### src/rtl/lcc_reply_parser.sv
// lcc_reply_parser
//
// Parses the reply to a request sent over a UART link. After a request
// (iRQ/iRQnum) the block waits for a sync byte 8'h7E, then expects the echoed
// request number, BYTES payload bytes and an 8-bit additive checksum that
// covers the number byte and the payload. A good frame updates oData/oNum and
// pulses oValid; a bad frame, a stalled link or a new request issued while a
// reply is still pending pulses oErr with a cause code.
//
// Build option:
//   LCC_REPLY_CSUM_EN  when defined, the checksum byte is compared against the
//                      running sum. When undefined, the checksum byte is only
//                      consumed and always treated as matching.
//
// Parameters:
//   BYTES     payload bytes per reply frame (1..4)
//   TIMEOUT   maximum clk cycles allowed between bytes
//
// Ports:
//   clk       single clock, rising edge
//   reset     synchronous active-high reset
//   iRQ       one-cycle pulse: a request was sent
//   iRQnum    number of that request, sampled with iRQ
//   iData     received UART byte
//   iValid    iData valid this cycle (one-cycle pulse per byte)
//   oData     last good payload, right-aligned, first byte most significant
//   oNum      request number of the last good reply
//   oValid    one-cycle pulse when oData/oNum update
//   oErr      one-cycle pulse on a failed frame
//   oErrCode  cause of the last error: 01 timeout/abort, 10 number, 11 checksum
//   oErrCnt   saturating error count
//   oBusy     high whenever the parser is not idle
module lcc_reply_parser #(
   parameter int unsigned BYTES   = 4,
   parameter logic [15:0] TIMEOUT = 16'd8064
) (
   input  logic        clk,
   input  logic        reset,
   input  logic        iRQ,
   input  logic [7:0]  iRQnum,
   input  logic [7:0]  iData,
   input  logic        iValid,
   output logic [31:0] oData,
   output logic [7:0]  oNum,
   output logic        oValid,
   output logic        oErr,
   output logic [1:0]  oErrCode,
   output logic [7:0]  oErrCnt,
   output logic        oBusy
);

   localparam logic [2:0] IDLE      = 3'd0;
   localparam logic [2:0] WAIT_SYNC = 3'd1;
   localparam logic [2:0] NUM       = 3'd2;
   localparam logic [2:0] DATA      = 3'd3;
   localparam logic [2:0] CSUM      = 3'd4;

   localparam logic [1:0] ERR_TMO  = 2'b01;
   localparam logic [1:0] ERR_NUM  = 2'b10;
   localparam logic [1:0] ERR_CSUM = 2'b11;

   localparam logic [7:0]  SYNC_BYTE = 8'h7E;
   localparam logic [15:0] TMO_LAST  = TIMEOUT - 16'd1;
   localparam logic [1:0]  LAST_IDX  = 2'(BYTES - 1);

   logic [2:0]  state;
   logic [15:0] timer;
   logic [1:0]  idx;
   logic [7:0]  rq_num;
   logic [31:0] hold;
   logic        busy;
   logic        tmo_hit;
   logic        csum_ok;
   logic        err_now;
   logic [1:0]  err_code_now;

`ifdef LCC_REPLY_CSUM_EN
   logic [7:0]  sum;
   assign csum_ok = (iData == sum);
`else
   assign csum_ok = 1'b1;
`endif

   function automatic logic [7:0] sat_inc(input logic [7:0] v);
      return (v == 8'hFF) ? v : v + 8'd1;
   endfunction

   assign busy    = (state != IDLE);
   assign oBusy   = busy;
   assign tmo_hit = busy && (timer == TMO_LAST);

   // Error decode. Priority mirrors the FSM below: a new request overrides a
   // timeout, and both override whatever byte arrives in the same cycle.
   always_comb begin
      err_now      = 1'b0;
      err_code_now = ERR_TMO;
      if (iRQ) begin
         err_now = busy;
      end else if (tmo_hit) begin
         err_now = 1'b1;
      end else if (iValid && state == NUM && iData != rq_num) begin
         err_now      = 1'b1;
         err_code_now = ERR_NUM;
      end else if (iValid && state == CSUM && !csum_ok) begin
         err_now      = 1'b1;
         err_code_now = ERR_CSUM;
      end
   end

   // Error reporting: pulse, cause and saturating count
   always_ff @(posedge clk) begin
      if (reset) begin
         oErr     <= 1'b0;
         oErrCode <= 2'b00;
         oErrCnt  <= 8'd0;
      end else begin
         oErr <= err_now;
         if (err_now) begin
            oErrCode <= err_code_now;
            oErrCnt  <= sat_inc(oErrCnt);
         end
      end
   end

   // Frame FSM, inter-byte timer and payload capture
   always_ff @(posedge clk) begin
      if (reset) begin
         state  <= IDLE;
         timer  <= 16'd0;
         idx    <= 2'd0;
         rq_num <= 8'd0;
         hold   <= 32'd0;
`ifdef LCC_REPLY_CSUM_EN
         sum    <= 8'd0;
`endif
         oData  <= 32'd0;
         oNum   <= 8'd0;
         oValid <= 1'b0;
      end else begin
         oValid <= 1'b0;
         if (busy) begin
            timer <= timer + 16'd1;
         end
         if (iRQ) begin
            // Start (or restart) a reply; any frame in progress is dropped.
            rq_num <= iRQnum;
            timer  <= 16'd0;
            state  <= WAIT_SYNC;
         end else if (tmo_hit) begin
            timer <= 16'd0;
            state <= IDLE;
         end else if (iValid) begin
            case (state)
               WAIT_SYNC: begin
                  if (iData == SYNC_BYTE) begin
                     state <= NUM;
                  end
               end
               NUM: begin
                  timer <= 16'd0;
                  if (iData == rq_num) begin
`ifdef LCC_REPLY_CSUM_EN
                     sum   <= iData;
`endif
                     idx   <= 2'd0;
                     hold  <= 32'd0;
                     state <= DATA;
                  end else begin
                     timer <= 16'd0;
                     state <= IDLE;
                  end
               end
               DATA: begin
                  timer <= 16'd0;
                  // Shifting left keeps the payload right-aligned with the
                  // first byte most significant for any BYTES.
                  hold  <= {hold[23:0], iData};
`ifdef LCC_REPLY_CSUM_EN
                  sum   <= sum + iData;
`endif
                  if (idx == LAST_IDX) begin
                     state <= CSUM;
                  end else begin
                     idx <= idx + 2'd1;
                  end
               end
               CSUM: begin
                  timer <= 16'd0;
                  state <= IDLE;
                  if (csum_ok) begin
                     oData  <= hold;
                     oNum   <= rq_num;
                     oValid <= 1'b1;
                  end
               end
               default: begin
                  state <= IDLE;
               end
            endcase
         end
      end
   end

endmodule

### config.mk
export PLATFORM = ihp-sg13g2
export DESIGN_NAME = lcc_reply_parser
export DESIGN_NICKNAME = d
export VERILOG_FILES = /design/src/rtl/lcc_reply_parser.sv
export SDC_FILE = /design/constraint.sdc
export NUM_CORES = 1
export LEC_CHECK = 0
export ABC_AREA = 1
export BUFFER_PORTS_ARGS = -buffer_cell sg13g2_buf_2
export CORE_MARGIN = 30
export CORE_UTILIZATION = 50
export CTS_CLUSTER_DIAMETER = 100
export DETAILED_ROUTE_END_ITERATION = 7
export GPL_TIMING_DRIVEN = 1
export PLACE_DENSITY = 0.75
export SETUP_SLACK_MARGIN = 0.02
export SYNTH_ARGS = -nofsm -noshare
export SYNTH_HDL_FRONTEND = slang
export SYNTH_SLANG_ARGS = --single-unit
export TNS_END_PERCENT = 5
### constraint.sdc
create_clock -name clk -period 1.9 [get_ports clk]
set_clock_uncertainty 0.15 [all_clocks]
set_input_delay 0.38 -clock clk [delete_from_list [all_inputs] [get_ports clk]]
set_output_delay 0.38 -clock clk [all_outputs]
set_load 0.05 [all_outputs]
## Yosys cells after proc, flatten, opt, wreduce, memory -nomap -nowiden

Index checks and enable logic that the tools add are counted.

- Memories kept: 0
- Flip-flop bits (word level): 113
- Memory bits (writable): 0
- Latch bits: 0
- Input port bits: 20
- Word-level logic and storage cells: 72
- Memory bits (read-only): 0

- Bitwise logic cells: 4
- Multipliers: 0
- Divide/modulo/power cells: 0
- Muxes and demuxes: 22
- $lt $le $gt $ge: 0
- Reductions and logical operators: 15
- $add $sub $neg: 3
- Shift operators: 0
- Eq/ne operators: 16

Operator list:

| cell | number |
|---|---|
| $pmux 32 s2 | 1 |
| $mux 16 | 3 |
| $mux 32 | 1 |
| $add 16x1->16 const B | 1 |
| $eq 16x13->1 const B | 1 |
| $mux 2 | 6 |
| $pmux 3 s3 | 1 |
| $add 8x1->8 const B | 1 |
| $eq 8x7->1 const B | 1 |
| $eq 8x8->1 | 1 |
| $eq 8x8->1 const B | 1 |
| $ne 4x4->1 const B | 2 |
| $ne 8x8->1 | 1 |
| $mux 1 | 7 |
| $eq 3x2->1 const B | 2 |
| $mux 3 | 2 |
| $ne 2x2->1 const B | 3 |
| $reduce_and 3->1 | 2 |
| $reduce_and 6->1 | 1 |
| $reduce_bool 3->1 | 2 |
| $reduce_or 3->1 | 2 |
| $reduce_and 5->1 | 1 |
| $not 1->1 | 4 |
| $pmux 2 s2 | 1 |
| 10 further kinds | 12 |

## Depth between registers and ports, before layout

Gate-level depths: netlist of run 1.

- Depth in word-level cells: 7
- Gate-level depth with buffers: 14

## Least setup slack after synthesis of run 1

No wires, ideal clock.

- Path type: reg2reg
- From: reg state[0]
- To: reg hold[21]
- Stages on the path, launching flop included: 15
- Required time: 1624 ps
- Setup slack: 136 ps
- Period minus slack after synthesis: 1764 ps
- Arrival time: 1488 ps
- Cells stage by stage: dfrbpq_1 -> nor2_2 -> nand2_2 -> nand3_1 -> nor3_2 -> nand3_1 -> nor2_2 -> nand2_2 -> nand2_2 -> nor2_1 -> nand2_1 -> buf_4 -> buf_8 -> nand2_1 -> a21oi_1

- Cells in the longest elaborated chain, start to end: 4
- Elaborated cells on any way between the ends: 9
- Classes of those cells: eq/ne: 3; mux: 1; bitwise: 1; reduce/logical: 4

RTL lines:

| what | RTL line | RTL |
|---|---|---|
| start: declaration | 66 | `logic [2:0] state;` |
| start signal: assignment | 128 | `state <= IDLE;` |
| start signal: assignment | 148 | `state <= WAIT_SYNC;` |
| start signal: assignment | 151 | `state <= IDLE;` |
| $reduce_bool 3->1 | 88 | `assign busy = (state != IDLE);` |
| via oBusy | 49 | `output logic oBusy` |
| $logic_and 1x1->1 | 90 | `assign tmo_hit = busy && (timer == TMO_LAST);` |
| $not 1->1 (no line) | n/a |  |
| $reduce_and 5->1 (no line) | n/a |  |
| end signal: assignment | 177 | `hold <= {hold[23:0], iData};` |
| end: declaration | 70 | `logic [31:0] hold;` |

The timed path passes the listed nets, and every way through them passes these cells.
A chain may end at the register's enable or synchronous reset.

## Worst setup path after layout of run 1

- From: reg state[0]
- To: reg timer[15]

- Cells in the longest elaborated chain, start to end: 4
- Elaborated cells on any way between the ends: 10
- Classes of those cells: eq/ne: 3; mux: 3; reduce/logical: 4

RTL lines:

| what | RTL line | RTL |
|---|---|---|
| $eq 3x2->1, or another cell as far along | 153 | `case (state)` |
| $reduce_or 3->1 (no line) or $mux 16 (tied branches) | n/a |  |
| $mux 16 | n/a |  |
| $mux 16 | 152 | `end else if (iValid) begin` |
| end signal: assignment | 142 | `timer <= timer + 16'd1;` |
| end: declaration | 67 | `logic [15:0] timer;` |

Parallel ways exist; a longest one is shown, timed or not.

==> impl_metrics.yaml, run 1 <==
global_routing:
  grt_overflow_total: 0
  largest_net_degree_at_the_start_of_global_routing: 17
  global_route.usage.total_pct: 6.01
  grt_pass1_wl_um: 27400
  grt_antenna_before_repair: 0
  first_global_vias: 4425
layout:
  num-fill-cells: 947
  multi_input_comb_area_sq_um: 3080
  final_cell_count_no_fill: 848
  ff_latch_area_sq_um: 5540
  layout-drive-gt1-share_pct: 18.4
  syn2layout_area_growth_pct: 29.4
  layout.nets: 855
  finish.instance_area_sq_um: 12100
  antenna_cells: 0
synth:
  ys.warnings.count: 1
  synth_flop_cell: "sg13g2_dfrbpq_1"
  synth_seq_area_share_pct: 59.4
  synthMuxAreaShare_pct: 0
  yosys.area_share.xor_xnor_pct: 1.87
  synth_seq_cells: 113
  synth-simple-area-share_pct: 15.7
  synth_largest_type_area_fraction_pct: 59.4
  post-synth-top-area-cell: "sg13g2_dfrbpq_1"
  compound_gate_fraction_of_synth_area_pct: 15.3
  mappedNetlistArea_sq_um: 9320
  synth_cells: 562
  synth_comb_area_leader: "simple AND/OR/NAND/NOR gates"
  synth_area_leaders: "sg13g2_dfrbpq_1, sg13g2_a21oi_1, sg13g2_nand2_1"
  post_synth_num_cell_types: 26
  postSynthAreaPerCell_sq_um: 16.6
hold_path:
  min_path_cells: 3
  hold_path_class: "in2reg"
drt:
  dr_wl_metal4_um: 284
  route.vias.total: 4333
  detailed_routing_iterations_pass_1: 4
  metal2Wirelength_um: 9840
  route.detailed.wl_per_inst_um: 20.6
  wl_um: 17500
  drt-initial-drc-count: 214
  drt.antenna.violating_nets: 0
  drc_errors: 0
  routed-wl-metal3_um: 7330
  route.detailed.vias_per_inst: 5.11
critical_path:
  cp.arrival_ns: 1.99
  reg2reg_setup_slack_ns: 0.06
  timing.reg2reg.worst_path_depth: 12
  worstPathMaxFanout: 6
  cp-end-kind: "flip-flop"
  critPathLaunchType: "flip-flop"
  slowest_stage: "sg13g2_dfrbpq_2"
  max_stage_delay_ns: 0.22
  timing.critical_path.cells: "nor2_2 > nand2_2 > nand3_1 > nor3_2 > nand3_1 > buf_1 > nor3_2 > nand3_1 > nor3_2 > nand2_2 > nand2_1 > nor2b_2"
  timing_worst_setup_path_type: "reg2reg"
  critical_path_required_time_ns: 2.05
pwr:
  power.density_nw_per_um2: 449
  leakage_power_total_nw: 459
  peakVddDrop_uv: 4990
outcome:
  run_status: "complete, but fails checks"
  violations_in_the_final_reports: "fanout limit"
place:
  portBuffers: 72
  gp_congestion: 0.536
  postPlaceCellArea_sq_um: 10900
  dpl.cell_count: 768
  dp_hpwl_um: 13200
  dp_slack_ns: 0.0239
clocking:
  cts-buffers-inserted: 49
  cts_tree: "built"
  max-clock-path-buffers: 3
  clock_tree.root_cell: "sg13g2_buf_4"
  numClockSinks: 113
  clkLatencyLatePin_ns: 0.42
  clk_transition_reported_paths_ns: 0.04
  htreeDepth: 5
sta:
  fin_ws_ns: 0.0582
  fmax_ghz: 0.543
  timing.final.setup_violations: 0
  grt_setup_unrepaired: "true"
  max_slew_margin_pct: 89.9
  drv_fanout: 1
  finalWorstPathRequiredPeriod_ns: 1.84
  layout_worst_path_cycle_share_pct: 96.9
  drv_slew: 0
  number_of_hold_slack_violations_in_the_final_timing_report: 0
  worst_slew_pin_slew_ns: 0.254
floorplan:
  taps: 0
  design.die.area_sq_um: 38600
  core_area_sq_um: 18500
  initial_core_util_pct: 50.4
  std_cell_rows: 36
  die_x_um: 197
  ioPinCount: 73
  die_h_um: 197
flow_run:
  maxCapViolations: 0
Yosys cell counts (6+ instances only):
| cell | count |
|---|---|
| sg13g2_o21ai_1 | 56 |
| sg13g2_nor3_1 | 15 |
| sg13g2_nand3_1 | 9 |
| sg13g2_buf_2 | 8 |
| sg13g2_nor2_1 | 37 |
| sg13g2_dfrbpq_1 | 113 |
| sg13g2_inv_1 | 71 |
| sg13g2_a21oi_1 | 100 |
| sg13g2_buf_8 | 6 |
| sg13g2_nand2_1 | 92 |
| sg13g2_xor2_1 | 9 |
| sg13g2_buf_1 | 11 |
timing repair:
action | CTS | global route
pin swaps | 0 | 3
setup buffers | 0 | 5
hold endpoints to repair | 9 | 2
hold buffers | 9 | 2
endpoints found under the setup margin | 2 | 89
gates resized for setup | 1 | 16
layout make-up:
type	instances	share of cell area, %
clock buffer	49	7.10
clock inverter	15	0.677
inverter	71	3.20
multi-input combinational	350	25.5
sequential	113	45.9
tie	113	6.80
timing repair buffer	137	10.8
registers in the layout (all words and copies together), names as in the netlist:
| signal | count |
|---|---|
| oErrCnt | 8 |
| oErr | 1 |
| hold | 32 |
| rq_num | 8 |
| idx | 2 |
| oErrCode | 2 |
| oNum | 8 |
| oData | 32 |
| timer | 16 |
| state | 3 |
| oValid | 1 |
per-layer routing:
layer / share of wire (%) / vias up / global-route usage (%)
Metal1: - / 2364 / -
Metal2: 56 / 1901 / 15.2
Metal3: 42 / 68 / 9.46
Metal4: 1.6 / 0 / 0.0114
Metal5: 0 / - / 0
path summary, 6_finish.rpt:
path	startpoint	end
worst max-delay path	state[0]$_SDFFE_PP0P_	timer[15]$_SDFF_PP0_
worst min-delay path	iRQnum[5]	rq_num[5]$_SDFFE_PP0P_
worst max register to register	state[0]$_SDFFE_PP0P_	timer[15]$_SDFF_PP0_
worst min register to register	oData[11]$_SDFFE_PP0P_	oData[11]$_SDFFE_PP0P_
through the flow:
| stage | TNS (ns) | hold WS, ns | utilization (%) | power (mW) |
|---|---|---|---|---|
| 2_1_floorplan | 0 | 0.115 | - | 3.39 |
| 3_3_place_gp | 0 | 0.125 | 58.7 | 3.43 |
| 3_5_place_dp | 0 | 0.126 | 58.7 | 3.44 |
| 4_1_cts | 0 | 0.000307 | 64.6 | 5.45 |
| 5_1_grt | -2.11 | 0.00331 | 65.3 | 5.60 |
| 6_report | 0 | 0.0250 | 65.3 | 5.42 |
critical path: cells and delay by family (launching register included):
family / cells / cell delay (ns)
and+or+nand+nor: 11 / 1.21
buffers and inverters: 1 / 0.12
DFF: 1 / 0.22
where the power goes:
group	total (mW)	internal, mW	switching [mW]
combinational	0.175	0.0586	0.117
sequential	3.25	3.24	0.0102
clock	1.99	1.27	0.722
total	5.42	4.57	0.849
cells in the final DEF, fill, tap and decap left out, types with 35 or more instances in the layout:
| cell type | netlist | layout |
|---|---|---|
| sg13g2_dfrbpq_1 | 113 | 112 |
| sg13g2_o21ai_1 | 56 | 56 |
| sg13g2_nor2_1 | 37 | 35 |
| sg13g2_a21oi_1 | 100 | 100 |
| sg13g2_tiehi | 1 | 113 |
| sg13g2_buf_2 | 8 | 83 |
| sg13g2_nand2_1 | 92 | 92 |
| sg13g2_buf_1 | 11 | 37 |
| sg13g2_inv_1 | 71 | 86 |
| sg13g2_buf_4 | 2 | 37 |
cell families after synthesis:
| logic type | after synthesis |
|---|---|
| flip-flops | 113 |
| other | 1 |
| buffers and inverters | 98 |
| XOR/XNOR | 12 |
| AND/OR/NAND/NOR | 181 |
| AO/OA/AOI/OAI | 157 |
Note: power is estimated with default switching activity, not from simulation.
==> run 2, diff against run 1 <==
--- a/config.mk
+++ b/config.mk
@@ -12,7 +12,7 @@
 export CTS_CLUSTER_DIAMETER = 100
 export DETAILED_ROUTE_END_ITERATION = 7
 export GPL_TIMING_DRIVEN = 1
-export PLACE_DENSITY = 0.75
+export PLACE_DENSITY_LB_ADDON = 0.15
 export SETUP_SLACK_MARGIN = 0.02
 export SYNTH_ARGS = -nofsm -noshare
 export SYNTH_HDL_FRONTEND = slang
==> constraint.sdc (replaced) <==
create_clock -name clk -period 1.8 [get_ports clk]
set_clock_uncertainty 0.15 [all_clocks]
set_input_delay 0.36 -clock clk [delete_from_list [all_inputs] [get_ports clk]]
set_output_delay 0.36 -clock clk [all_outputs]
set_load 0.05 [all_outputs]
==> run 2 against run 1 <==
  * The run still ends with fanout limit unresolved
  * Clock power grew 7%
  * Clock-buffer cell count unchanged
  * Core utilization increased by 0.96 points
  * Global-route usage up 0.15 points
  * Final cell count rose by 1.4%
  * Flip-flop and latch count unchanged
  * Sequential share of layout area is 0.64 points lower
  * Setup slack improved by 0.026 ns
  * Sequential power up 6%
  * Cell area grew 1.5%
  * Power increased by 6.2%
  * Highest routed layer unchanged
==> impl_metrics.yaml, run 2 (synthesis gave the netlist of run 1 again) <==
critical_path:
  regToRegStartpoint: "state[1]$_SDFFE_PP0P_"
  timing.reg2reg.worst_path_depth: 13
  r2r-end: "timer[13]$_SDFF_PP0_"
  worstPathMaxFanout: 6
  timing_worst_setup_path_type: "in2reg"
  cp-end-kind: "flip-flop"
  cp.arrival_ns: 1.87
  reg2reg_setup_slack_ns: 0.08
  critical_path_required_time_ns: 1.95
  critPathLaunchType: "input port"
flow_run:
  maxCapViolations: 0
drt:
  drt-initial-drc-count: 230
  route.detailed.wl_per_inst_um: 20.3
  drc_errors: 0
  drt.antenna.violating_nets: 0
  detailed_routing_iterations_pass_1: 4
  route.detailed.vias_per_inst: 5.00
  route.vias.total: 4299
  wl_um: 17400
place:
  dp_hpwl_um: 13200
  gp_congestion: 0.525
  portBuffers: 72
sta:
  number_of_hold_slack_violations_in_the_final_timing_report: 0
  drv_slew: 0
  worst_slew_pin_slew_ns: 0.285
  layout_worst_path_cycle_share_pct: 95.3
  grt_setup_unrepaired: "true"
  drv_fanout: 1
  max_slew_margin_pct: 88.6
  fmax_ghz: 0.583
  worst_slack_on_hold_paths_ns: 0.0466
  finalWorstPathRequiredPeriod_ns: 1.72
  timing.final.setup_violations: 0
hold_path:
  min_path_cells: 4
  hold_path.startpoint: "iRQ"
  hold_path_class: "in2reg"
  capture_endpoint_of_the_worst_hold_path: "state[0]$_SDFFE_PP0P_"
floorplan:
  die_x_um: 197
  core_area_sq_um: 18500
  taps: 0
  ioPinCount: 73
  die_h_um: 197
  initial_core_util_pct: 50.4
  design.die.area_sq_um: 38600
  std_cell_rows: 36
global_routing:
  global_route.usage.total_pct: 6.17
  grt_antenna_before_repair: 0
  grt_overflow_total: 0
  global_route.usage.metal2_pct: 16.8
  grt_most_used_layer: "Metal2"
  first_global_vias: 4423
  largest_net_degree_at_the_start_of_global_routing: 17
  grt_pass1_wl_um: 28100
  grt_use_metal3_pct: 8.75
  metal4_usage_pct: 0
layout:
  layout-drive-gt1-share_pct: 18.6
  layout.nets: 867
  antenna_cells: 0
  largestRegisters: "hold: 32 flops, oData: 32 flops, timer: 16 flops"
  layout_commonest_cell: "sg13g2_tiehi"
  layout_common_cells: "sg13g2_tiehi, sg13g2_dfrbpq_1, sg13g2_a21oi_1"
  layout.core_utilization_pct: 66.2
  syn2layout_area_growth_pct: 31.3
clocking:
  cts_tree: "built"
  numClockSinks: 113
  clkLatencyLatePin_ns: 0.42
  htreeDepth: 5
  clk_transition_reported_paths_ns: 0.04
  max-clock-path-buffers: 3
  cts-buffers-inserted: 49
  clock_tree.root_cell: "sg13g2_buf_4"
outcome:
  run_status: "complete, but fails checks"
  violations_in_the_final_reports: "fanout limit"
pwr:
  power.density_nw_per_um2: 470
  leakage_power_total_nw: 447
  peakVddDrop_uv: 9870
-- run 2: cell count changes in the layout (fill, tap and decap cells not counted), moves of 2 or more --
| cell | change |
|---|---|
| sg13g2_dfrbpq_2 | +2 |
| sg13g2_buf_1 | +5 |
| sg13g2_dfrbpq_1 | -2 |
| sg13g2_buf_8 | +2 |
| sg13g2_dlygate4sd3_1 | +6 |
-- run 2: report_power, final --
part | total (mW) | internal [mW] | switching [mW]
combinational | 0.195 | 0.0700 | 0.125
sequential | 3.43 | 3.42 | 0.00972
clock | 2.13 | 1.34 | 0.788
total | 5.75 | 4.83 | 0.923
-- run 2: how the worst max path moves through the flow --
stage / to / slack (ns) / cells past startpoint / from
4_1_cts: oData[4]$_SDFFE_PP0P_ / 0.006 / 14 / state[2]$_SDFFE_PP0P_
3_5_place_dp: hold[2]$_SDFFE_PP0P_ / -0.003 / 9 / iData[4]
5_1_grt: oErrCnt[1]$_SDFFE_PP0P_ / -0.04 / 13 / state[1]$_SDFFE_PP0P_
3_3_place_gp: hold[5]$_SDFFE_PP0P_ / 0.04 / 9 / iData[6]
6_report: oErrCnt[0]$_SDFFE_PP0P_ / 0.08 / 11 / iData[6]
2_1_floorplan: hold[21]$_SDFFE_PP0P_ / 0.04 / 14 / state[0]$_SDFFE_PP0P_
-- run 2: critical path: stages --
cell and delay [ns]:
sg13g2_dlygate4sd3_1 0.36, sg13g2_buf_2 0.09, sg13g2_xor2_1 0.10, sg13g2_nor4_1 0.22
sg13g2_nand2_1 0.16, sg13g2_nand3_1 0.09, sg13g2_nand3_1 0.16, sg13g2_nand2_2 0.09
sg13g2_nor2_2 0.08, sg13g2_xnor2_1 0.10, sg13g2_nor2_1 0.05
-- run 2: area by class of cell --
type / instances / area [sq um]
tie cells: 113 / 820
multi-input cells: 350 / 3080
clock inverters: 15 / 81.6
inverters: 71 / 388
fillers: 977 / 6240
repair buffers: 149 / 1480
flip-flops and latches: 113 / 5540
clock buffers: 49 / 856
-- run 2: metal layers --
| layer | vias to the layer above | routed length [um] |
|---|---|---|
| Metal1 | 2375 | - |
| Metal2 | 1841 | 10200 |
| Metal3 | 83 | 6790 |
| Metal4 | 0 | 421 |
| Metal5 | - | 0 |
-- run 2: through the flow --
step	worst slack, ns	total power, mW	area [sq um]	std cells	TNS (ns)
2_1_floorplan	0.0356	3.57	10100	674	0
3_3_place_gp	0.0386	3.63	10900	766	0
3_5_place_dp	-0.00330	3.63	10900	766	-0.00330
4_1_cts	0.00625	5.78	12100	847	0
5_1_grt	-0.0380	5.95	12200	860	-0.368
6_report	0.0842	5.75	12200	860	0
-- run 2: repair_timing --
action / 4_1_cts / 5_1_grt
gates resized for setup: 1 / 12
pin swaps: 0 / 9
setup buffers: 0 / 14
endpoints found under the setup margin: 14 / 93
endpoints found under the hold margin: 18 / 0
gates cloned: 0 / 0
hold buffers: 17 / 0
==> run 3, diff against run 2 <==
--- a/config.mk
+++ b/config.mk
@@ -13,7 +13,7 @@
 export DETAILED_ROUTE_END_ITERATION = 7
 export GPL_TIMING_DRIVEN = 1
 export PLACE_DENSITY_LB_ADDON = 0.15
-export SETUP_SLACK_MARGIN = 0.02
+export SETUP_SLACK_MARGIN = 0.4
 export SYNTH_ARGS = -nofsm -noshare
 export SYNTH_HDL_FRONTEND = slang
 export SYNTH_SLANG_ARGS = --single-unit
==> run 3 against run 2 <==
  * The flow still finishes with violations (fanout limit)
  * Maximum frequency grew 4.5%
  * Critical path type is now reg2reg
  * Via count grew 3.2%
  * Critical path depth grew 2
  * Power is essentially flat
  * Non-clock buffer count grew 25
  * Global-route usage grew 0.13 points
  * Combinational power grew 4%
==> impl_metrics.yaml, run 3 (synthesis gave the netlist of run 1 again) <==
layout:
  antenna_cells: 0
  layout_commonest_cell: "sg13g2_tiehi"
  largestRegisters: "hold: 32 flops, oData: 32 flops, timer: 16 flops"
  final_cell_count_no_fill: 885
  layout_common_cells: "sg13g2_tiehi, sg13g2_dfrbpq_1, sg13g2_a21oi_1"
  syn2layout_area_growth_pct: 34.7
  layout.core_utilization_pct: 67.9
  layout-drive-gt1-share_pct: 19.8
  layout.nets: 892
  num-fill-cells: 917
outcome:
  violations_in_the_final_reports: "fanout limit"
  run_status: "complete, but fails checks"
global_routing:
  grt_pass1_wl_um: 28400
  largest_net_degree_at_the_start_of_global_routing: 17
  first_global_vias: 4487
  global_route.usage.total_pct: 6.29
  grt_overflow_total: 0
  grt_antenna_before_repair: 0
floorplan:
  std_cell_rows: 36
  core_area_sq_um: 18500
  ioPinCount: 73
  design.die.area_sq_um: 38600
  die_x_um: 197
  die_h_um: 197
  taps: 0
  initial_core_util_pct: 50.4
sta:
  finalWorstPathRequiredPeriod_ns: 1.64
  worst_slew_pin_slew_ns: 0.312
  max_slew_margin_pct: 87.6
  number_of_hold_slack_violations_in_the_final_timing_report: 0
  fmax_ghz: 0.609
  layout_worst_path_cycle_share_pct: 91.2
  drv_slew: 0
  timing.setup.tns_ns: 0
  timing.final.setup_violations: 0
  drv_fanout: 1
  grt_setup_unrepaired: "true"
  fin_ws_ns: 0.158
drt:
  detailed_routing_iterations_pass_1: 4
  topRoutingLayerUsed: "Metal5"
  dr_wl_metal4_um: 424
  drt-initial-drc-count: 189
  wl_um: 18000
  routed-wl-metal3_um: 7090
  route.detailed.wl_per_inst_um: 20.3
  drt.antenna.violating_nets: 0
  route.detailed.vias_per_inst: 5.01
  drc_errors: 0
  route.vias.total: 4436
  metal2Wirelength_um: 10400
pwr:
  totalPowerFinal_mw: 5.75
  leakage_power_total_nw: 438
  peakVddDrop_uv: 15000
  power.density_nw_per_um2: 458
critical_path:
  timing_worst_setup_path_type: "reg2reg"
  worstPathMaxFanout: 4
  cp.arrival_ns: 1.80
  critPathLaunchType: "flip-flop"
  critical_path_required_time_ns: 1.95
  cp-end-kind: "flip-flop"
clocking:
  clk_transition_reported_paths_ns: 0.04
  htreeDepth: 5
  numClockSinks: 113
  clock_tree.root_cell: "sg13g2_buf_4"
  cts-buffers-inserted: 49
  cts_tree: "built"
  max-clock-path-buffers: 3
  clkLatencyLatePin_ns: 0.42
place:
  dp_hpwl_um: 13200
  dpl.cell_count: 777
  portBuffers: 72
  gp_congestion: 0.514
  dp_slack_ns: 0.0250
hold_path:
  hold_path_class: "in2reg"
flow_run:
  maxCapViolations: 0
==> run 3: cell types whose count changed in the layout (fill, tap and decap cells not counted), sizes merged <==
cell and delta:
buf +25
==> run 3: worst paths after layout <==
check	slack, ns	startpoint	to	cells past startpoint
setup / recovery	0.16	state[2]$_SDFFE_PP0P_	oErrCnt[3]$_SDFFE_PP0P_	13
hold / removal	0.08	iRQ	state[0]$_SDFFE_PP0P_	4
setup reg to reg	0.16	state[2]$_SDFFE_PP0P_	oErrCnt[3]$_SDFFE_PP0P_	13
hold reg to reg	0.13	oData[15]$_SDFFE_PP0P_	oData[15]$_SDFFE_PP0P_	2
==> run 3: where the power goes <==
| group | internal (mW) | total (mW) | switching (mW) |
|---|---|---|---|
| Clock | 1.34 | 2.12 | 0.778 |
| Sequential | 3.42 | 3.43 | 0.0103 |
| Combinational | 0.0759 | 0.203 | 0.127 |
==> run 3: worst max-delay path: stages (launching register included) <==
cell	delay [ns]
sg13g2_dfrbpq_2	0.20
sg13g2_inv_4	0.03
sg13g2_nand2_2	0.04
sg13g2_nand3_1	0.10
sg13g2_nor3_2	0.10
sg13g2_nand3_1	0.15
sg13g2_nor2_2	0.09
sg13g2_nand2_2	0.07
sg13g2_buf_1	0.09
sg13g2_nand3_1	0.07
sg13g2_nand3b_1	0.20
sg13g2_buf_1	0.12
sg13g2_nand2_1	0.04
sg13g2_a21oi_1	0.07
==> run 3: timing repair <==
action,in CTS,in global routing
endpoints found under the hold margin,17,0
gates resized for setup,22,4
endpoints found under the setup margin,106,109
pin swaps,11,7
hold buffers,17,0
gates cloned,0,0
setup buffers,17,10
==> run 3: metal layers <==
layer	GRT usage, %	vias up
Metal1	-	2440
Metal2	16.5	1921
Metal3	9.40	73
Metal4	0	2
Metal5	0	-
==> run 3: stage by stage <==
stage	area (sq um)	hold WS (ns)
2_1_floorplan	10100	0.115
3_3_place_gp	11000	0.124
3_5_place_dp	11000	0.129
4_1_cts	12500	0.0589
5_1_grt	12600	0.0751
6_report	12600	0.0771
==> run 3: cell type report <==
class / count / area [sq um] / area share (%)
Inverter: 71 / 392 / 3.12
Sequential cell: 113 / 5540 / 44.1
Multi-Input combinational cell: 350 / 3110 / 24.8
Clock inverter: 15 / 81.6 / 0.650
Tie cell: 113 / 820 / 6.53
Clock buffer: 49 / 856 / 6.82
Timing Repair Buffer: 174 / 1750 / 13.9
